==> config.mk <==
export PLATFORM = asap7
export DESIGN_NAME = bus_sync_tx
export DESIGN_NICKNAME = d
export VERILOG_FILES = /design/src/rtl/bus_sync_tx.sv
export SDC_FILE = /design/constraint.sdc
export NUM_CORES = 1
export LEC_CHECK = 0
export ABC_AREA = 1
export BUFFER_PORTS_ARGS = -buffer_cell BUFx2_ASAP7_75t_R
export CORE_UTILIZATION = 38
export CORNER = TC
export DETAILED_ROUTE_END_ITERATION = 12
export GPL_TIMING_DRIVEN = 0
export PLACE_DENSITY = 0.67
export SLEW_MARGIN = 20
export SYNTH_ARGS = -nofsm -noshare
export SYNTH_HDL_FRONTEND = slang
export SYNTH_SLANG_ARGS = --single-unit
==> constraint.sdc <==
# times in ps, capacitances in fF
create_clock -name i_clk -period 275 [get_ports i_clk]
set_input_delay 55 -clock i_clk [delete_from_list [all_inputs] [get_ports i_clk]]
set_output_delay 55 -clock i_clk [all_outputs]
set_load 0.5 [all_outputs]
==> src/rtl/bus_sync_tx.sv <==
// Transmit-side buffer feeding a pulse-handshake bus synchronizer: FIFO + launch/hold FSM.
// Optional ack timeout is enabled by defining BUS_SYNC_TX_TIMEOUT_EN.
module bus_sync_tx #(
    parameter int DWIDTH      = 32,
    parameter int DEPTH       = 4,
    parameter int HOLD_CYC    = 2,
    parameter int TIMEOUT_CYC = 64
) (
    input  logic                     i_clk,
    input  logic                     rst_n,
    input  logic [DWIDTH-1:0]        i_data,
    input  logic                     i_valid,
    output logic                     o_ready,
    output logic [DWIDTH-1:0]        o_sync_data,
    output logic                     o_sync_valid,
    input  logic                     i_sync_ready,
    output logic [$clog2(DEPTH):0]   o_level,
    output logic                     o_busy
`ifdef BUS_SYNC_TX_TIMEOUT_EN
    ,
    output logic                     o_timeout_err
`endif
);

    localparam int PW  = $clog2(DEPTH);
    localparam int LW  = PW + 1;
    localparam int HCW = $clog2(HOLD_CYC + 1);
    localparam logic [LW-1:0] DEPTH_L = LW'(DEPTH);

    localparam logic [2:0] S_IDLE      = 3'd0;
    localparam logic [2:0] S_LAUNCH    = 3'd1;
    localparam logic [2:0] S_WAIT_LOW  = 3'd2;
    localparam logic [2:0] S_WAIT_HIGH = 3'd3;
    localparam logic [2:0] S_HOLD      = 3'd4;

    generate
        if (DEPTH < 2 || (DEPTH & (DEPTH - 1)) != 0) begin : g_bad_depth
            $error("bus_sync_tx: DEPTH must be a power of two >= 2");
        end
        if (HOLD_CYC < 1) begin : g_bad_hold
            $error("bus_sync_tx: HOLD_CYC must be >= 1");
        end
        if (TIMEOUT_CYC < 1) begin : g_bad_tmo
            $error("bus_sync_tx: TIMEOUT_CYC must be >= 1");
        end
    endgenerate

    logic [DWIDTH-1:0] mem_q [DEPTH];
    logic [PW-1:0]     wr_ptr_q, wr_ptr_d;
    logic [PW-1:0]     rd_ptr_q, rd_ptr_d;
    logic [LW-1:0]     level_q, level_d;
    logic [2:0]        state_q, state_d;
    logic [HCW-1:0]    hold_cnt_q, hold_cnt_d;
    logic [DWIDTH-1:0] sync_data_q, sync_data_d;
    logic              sync_valid_q;
    logic              push, pop;

    assign o_ready      = (level_q < DEPTH_L);
    assign o_level      = level_q;
    assign o_busy       = (state_q != S_IDLE);
    assign o_sync_data  = sync_data_q;
    assign o_sync_valid = sync_valid_q;

    assign push = i_valid && o_ready;

`ifdef BUS_SYNC_TX_TIMEOUT_EN
    localparam int TCW = $clog2(TIMEOUT_CYC + 1);
    logic [TCW-1:0] tmo_cnt_q, tmo_cnt_d;
    logic           tmo_err_q, tmo_err_d;
    logic           in_wait, tmo_hit;

    assign in_wait       = (state_q == S_WAIT_LOW) || (state_q == S_WAIT_HIGH);
    // Counter value TIMEOUT_CYC-1 means this is the TIMEOUT_CYC-th waiting cycle.
    assign tmo_hit       = in_wait && (tmo_cnt_q == TCW'(TIMEOUT_CYC - 1));
    assign o_timeout_err = tmo_err_q;
`endif

    always_comb begin
        state_d     = state_q;
        hold_cnt_d  = hold_cnt_q;
        sync_data_d = sync_data_q;
        pop         = 1'b0;
`ifdef BUS_SYNC_TX_TIMEOUT_EN
        tmo_cnt_d   = in_wait ? tmo_cnt_q + TCW'(1) : '0;
        tmo_err_d   = tmo_err_q;
`endif
        case (state_q)
            S_IDLE: begin
                if (level_q != '0 && i_sync_ready) begin
                    pop         = 1'b1;
                    sync_data_d = mem_q[rd_ptr_q];
                    state_d     = S_LAUNCH;
                end
            end
            S_LAUNCH: state_d = S_WAIT_LOW;
            S_WAIT_LOW: begin
                if (!i_sync_ready) begin
                    state_d = S_WAIT_HIGH;
                end
`ifdef BUS_SYNC_TX_TIMEOUT_EN
                else if (tmo_hit) begin
                    state_d   = S_IDLE;
                    tmo_err_d = 1'b1;
                end
`endif
            end
            S_WAIT_HIGH: begin
                if (i_sync_ready) begin
                    state_d    = S_HOLD;
                    hold_cnt_d = '0;
                end
`ifdef BUS_SYNC_TX_TIMEOUT_EN
                else if (tmo_hit) begin
                    state_d   = S_IDLE;
                    tmo_err_d = 1'b1;
                end
`endif
            end
            S_HOLD: begin
                if (hold_cnt_q == HCW'(HOLD_CYC - 1)) begin
                    state_d    = S_IDLE;
                    hold_cnt_d = '0;
                end else begin
                    hold_cnt_d = hold_cnt_q + HCW'(1);
                end
            end
            default: state_d = S_IDLE;
        endcase
    end

    always_comb begin
        wr_ptr_d = push ? wr_ptr_q + PW'(1) : wr_ptr_q;
        rd_ptr_d = pop  ? rd_ptr_q + PW'(1) : rd_ptr_q;
        level_d  = level_q;
        case ({push, pop})
            2'b10:   level_d = level_q + LW'(1);
            2'b01:   level_d = level_q - LW'(1);
            default: level_d = level_q;
        endcase
    end

    // Storage is left unreset; the pointers and level define which entries are live.
    always_ff @(posedge i_clk) begin
        if (push) begin
            mem_q[wr_ptr_q] <= i_data;
        end
    end

    always_ff @(posedge i_clk) begin
        if (!rst_n) begin
            wr_ptr_q     <= '0;
            rd_ptr_q     <= '0;
            level_q      <= '0;
            state_q      <= S_IDLE;
            hold_cnt_q   <= '0;
            sync_data_q  <= '0;
            sync_valid_q <= 1'b0;
        end else begin
            wr_ptr_q     <= wr_ptr_d;
            rd_ptr_q     <= rd_ptr_d;
            level_q      <= level_d;
            state_q      <= state_d;
            hold_cnt_q   <= hold_cnt_d;
            sync_data_q  <= sync_data_d;
            sync_valid_q <= (state_d == S_LAUNCH);
        end
    end

`ifdef BUS_SYNC_TX_TIMEOUT_EN
    always_ff @(posedge i_clk) begin
        if (!rst_n) begin
            tmo_cnt_q <= '0;
            tmo_err_q <= 1'b0;
        end else begin
            tmo_cnt_q <= tmo_cnt_d;
            tmo_err_q <= tmo_err_d;
        end
    end
`endif

endmodule

==> impl_metrics.py <==
metrics = {
    "run_status": {
        "run_status": "completed",
    },
    "sta": {
        "drv_slew": 0,
        "timing.final.crit_period_ps": 263.0,
        "fin_tns_setup_ps": 0,
        "timing_worst_slew_pin_value_ps": 74.32,
        "rsz0062_at_grt": "false",
        "timing.final.crit_share_pct": 95.64,
        "fmax_mhz": 3802,
        "finalHoldViolCount": 0,
        "finalClockSkew_ps": 5.889,
        "worst_slew_margin_rel_pct": 76.77,
        "setup_viol_count_final": 0,
        "setup_slack_ps": 11.99,
    },
    "floorplan": {
        "design.die.area_um2": 367.1,
        "core_um2": 291.2,
        "floorplan.initialDensity_pct": 38.43,
        "chipWidth_um": 19.16,
        "rows": 63,
        "top_level_ports": 74,
        "die_height_um": 19.16,
    },
    "synthesis": {
        "yosysUniqueCellTypes": 25,
        "async_flop_share_pct": 0,
        "synthCells": 844,
        "synth_seq_area_share_pct": 45.09,
        "yosys_most_used_dff": "DFFHQNx1_ASAP7_75t_R",
        "avgSynthCellArea_um2": 0.1326,
        "yosysWarningCount": 1,
        "postSynthNetCount": 880,
        "synth-seq-cells": 173,
        "post_synth_instance_area_um2": 111.9,
    },
    "placed_design": {
        "placement.setup.worst_slack_ps": 14.60,
        "gpl.final_weighted_congestion": 0.5655,
        "detailed_place_hpwl_um": 1648,
        "dpl.cell_count": 1042,
        "io_buffer_count": 72,
    },
    "worst_setup_path": {
        "critPathSlowestCell": "DFFHQNx1_ASAP7_75t_R",
        "endpoint_kind": "output pin",
        "timing.critical_path.slowest_cell_delay_ps": 61,
        "cp_cell_sequence": "AND2x4 -> NAND2x2 -> BUFx3",
        "critical_path_arrival_ps": 208,
        "worstSetupPathType": "reg -> out",
        "worstPathMaxFanout": 3,
        "crit_path_start_kind": "register",
        "worst_ep_required_time_ps": 220,
    },
    "clocking": {
        "cts_sinks": 173,
        "numCtsBuffers": 17,
        "cts.root.buffer_cell": "BUFx4_ASAP7_75t_R",
        "clk_latency_ps": 87,
        "h-tree-depth": 4,
        "cts_max_path_buffers": 2,
        "clk_pin_slew_worst_paths_ps": 19,
        "cts_tree": "built",
    },
    "job": {
        "maxCapViolCount": 0,
    },
    "finish": {
        "n_antenna_cell": 0,
        "synthToLayoutAreaGrowth_pct": 15.99,
        "layout.cells.non_filler": 1107,
        "fin_nets": 1004,
        "num-fill-cells": 1550,
        "drive_above_1_share_pct": 44.55,
        "final_core_util_pct": 44.57,
    },
    "global_route": {
        "grt_first_pass_wirelength_um": 3608,
        "grt_util_all_layers_pct": 7.978,
        "number_of_global_route_vias_before_repair": 6938,
        "grt_remaining_overflow": 0,
        "grt_start_max_net_pins": 17,
    },
    "routing": {
        "drc_errors": 0,
        "detailroute.via_count": 7476,
        "finalWirelength_um": 2343,
        "firstDrtPassIters": 3,
        "remaining_antenna_violation_count": 0,
        "detail_route.iter0.violations": 105,
        "wire_per_inst_um": 2.117,
        "per_cell_via_count_in_the_routed_design": 6.753,
    },
    "pwr": {
        "p_total_w": 0.002909,
        "power-per-cell-area_nw_per_um2": 22420,
        "power.static_leakage_nw": 119.1,
        "peakVddDrop_mv": 6.519,
    },
    "hold_path": {
        "timing.hold.worst.class": "in -> reg",
    },
}
per-stage QoR:
step	hold WS, ps	area [um2]
6_report	5.094	129.8
3_5_place_dp	54.12	120.8
2_1_floorplan	52.38	111.9
4_1_cts	2.750	129.7
3_3_place_gp	53.84	120.8
5_1_grt	1.064	129.8
logic make-up (layout without fill, tap and decap cells):
group | Yosys count | count (layout) | share of synthesized area (%)
compound gates | 302 | 302 | 27.09
simple gates | 262 | 262 | 20.86
flops | 173 | 173 | 45.09
buf+inv | 106 | 243 | 6.815
xor+xnor | 1 | 1 | 0.1433
layer usage:
metal	up-vias	wire length (um)	track usage, %
M1	3000	-	-
M2	4082	1043	19.38
M3	328	1075	15.24
M4	66	161	1.907
M5	0	62	2.443
M6	0	0	0
M7	-	0	0
final timing paths:
check	start	to	slack, ps	cells past startpoint
min	rst_n	o_sync_valid	5	2
max	state_q[1]	o_busy	12	3
max reg2reg	wr_ptr_q[0]	mem_q[0][7]	13	5
min reg2reg	hold_cnt_q[1]	hold_cnt_q[1]	55	1
synth_stat cells (2+ instances only):
master | number | area [um2]
BUFx6f_ASAP7_75t_R | 7 | 1.021
BUFx12f_ASAP7_75t_R | 2 | 0.5249
OR3x1_ASAP7_75t_R | 3 | 0.2624
NAND2x2_ASAP7_75t_R | 3 | 0.4374
BUFx2_ASAP7_75t_R | 24 | 1.750
INVx1_ASAP7_75t_R | 45 | 1.968
AO21x1_ASAP7_75t_R | 62 | 5.424
AND2x4_ASAP7_75t_R | 2 | 0.2916
NOR2x1_ASAP7_75t_R | 93 | 8.136
OA21x2_ASAP7_75t_R | 223 | 22.76
OAI21x1_ASAP7_75t_R | 5 | 0.5832
INVx3_ASAP7_75t_R | 2 | 0.1458
AND2x2_ASAP7_75t_R | 7 | 0.6124
BUFx3_ASAP7_75t_R | 24 | 2.100
INVx2_ASAP7_75t_R | 2 | 0.1166
NAND2x1_ASAP7_75t_R | 145 | 12.68
DFFHQNx1_ASAP7_75t_R | 173 | 50.45
AOI21x1_ASAP7_75t_R | 10 | 1.166
AND3x1_ASAP7_75t_R | 6 | 0.5249
flip-flops by register name, summed over array words and instances, names as in the netlist:
| name | cells |
|---|---|
| mem_q | 128 |
| o_sync_data | 32 |
| o_level | 3 |
| state_q | 3 |
| hold_cnt_q | 2 |
| rd_ptr_q | 2 |
| wr_ptr_q | 2 |
| o_sync_valid | 1 |
timing repair:
item                       4_1_cts  5_1_grt
setup endpoints to repair        0        1
hold endpoints to repair       128        0
hold buffers                    32        0
setup buffers                    0        1
gates resized for setup          0        1
cell usage in the layout (no fill, tap or decap), types with 10 or more instances in the layout:
master	n
AO21x1_ASAP7_75t_R	62
AOI21x1_ASAP7_75t_R	10
NAND2x1_ASAP7_75t_R	145
INVx1_ASAP7_75t_R	45
BUFx3_ASAP7_75t_R	26
NOR2x1_ASAP7_75t_R	93
DFFHQNx1_ASAP7_75t_R	173
BUFx2_ASAP7_75t_R	127
BUFx10_ASAP7_75t_R	17
OA21x2_ASAP7_75t_R	223
cell type report:
| cell class | count | area (um2) | area share (%) |
|---|---|---|---|
| multi-input combinational | 565 | 53.81 | 41.47 |
| sequential | 173 | 50.45 | 38.87 |
| timing repair buffer | 105 | 7.684 | 5.921 |
| buffer | 57 | 5.395 | 4.157 |
| clock buffer | 23 | 5.118 | 3.943 |
| tap | 126 | 3.674 | 2.831 |
| inverter | 49 | 2.231 | 1.719 |
| clock inverter | 9 | 1.414 | 1.090 |
power breakdown:
| part | switching, W | internal (W) | total [W] |
|---|---|---|---|
| Combinational | 0.000373 | 0.000531 | 0.000905 |
| Clock | 0.000312 | 0.000413 | 0.000725 |
| Sequential | 0.000157 | 0.00112 | 0.00128 |
worst max-delay path: cells and delay by family, from the launching register on:
family,cells,cell delay (ps)
buffers and inverters,1,20
flip-flops,1,61
AND/OR/NAND/NOR,2,39
No activity file was read; power rests on OpenSTA's default activity.
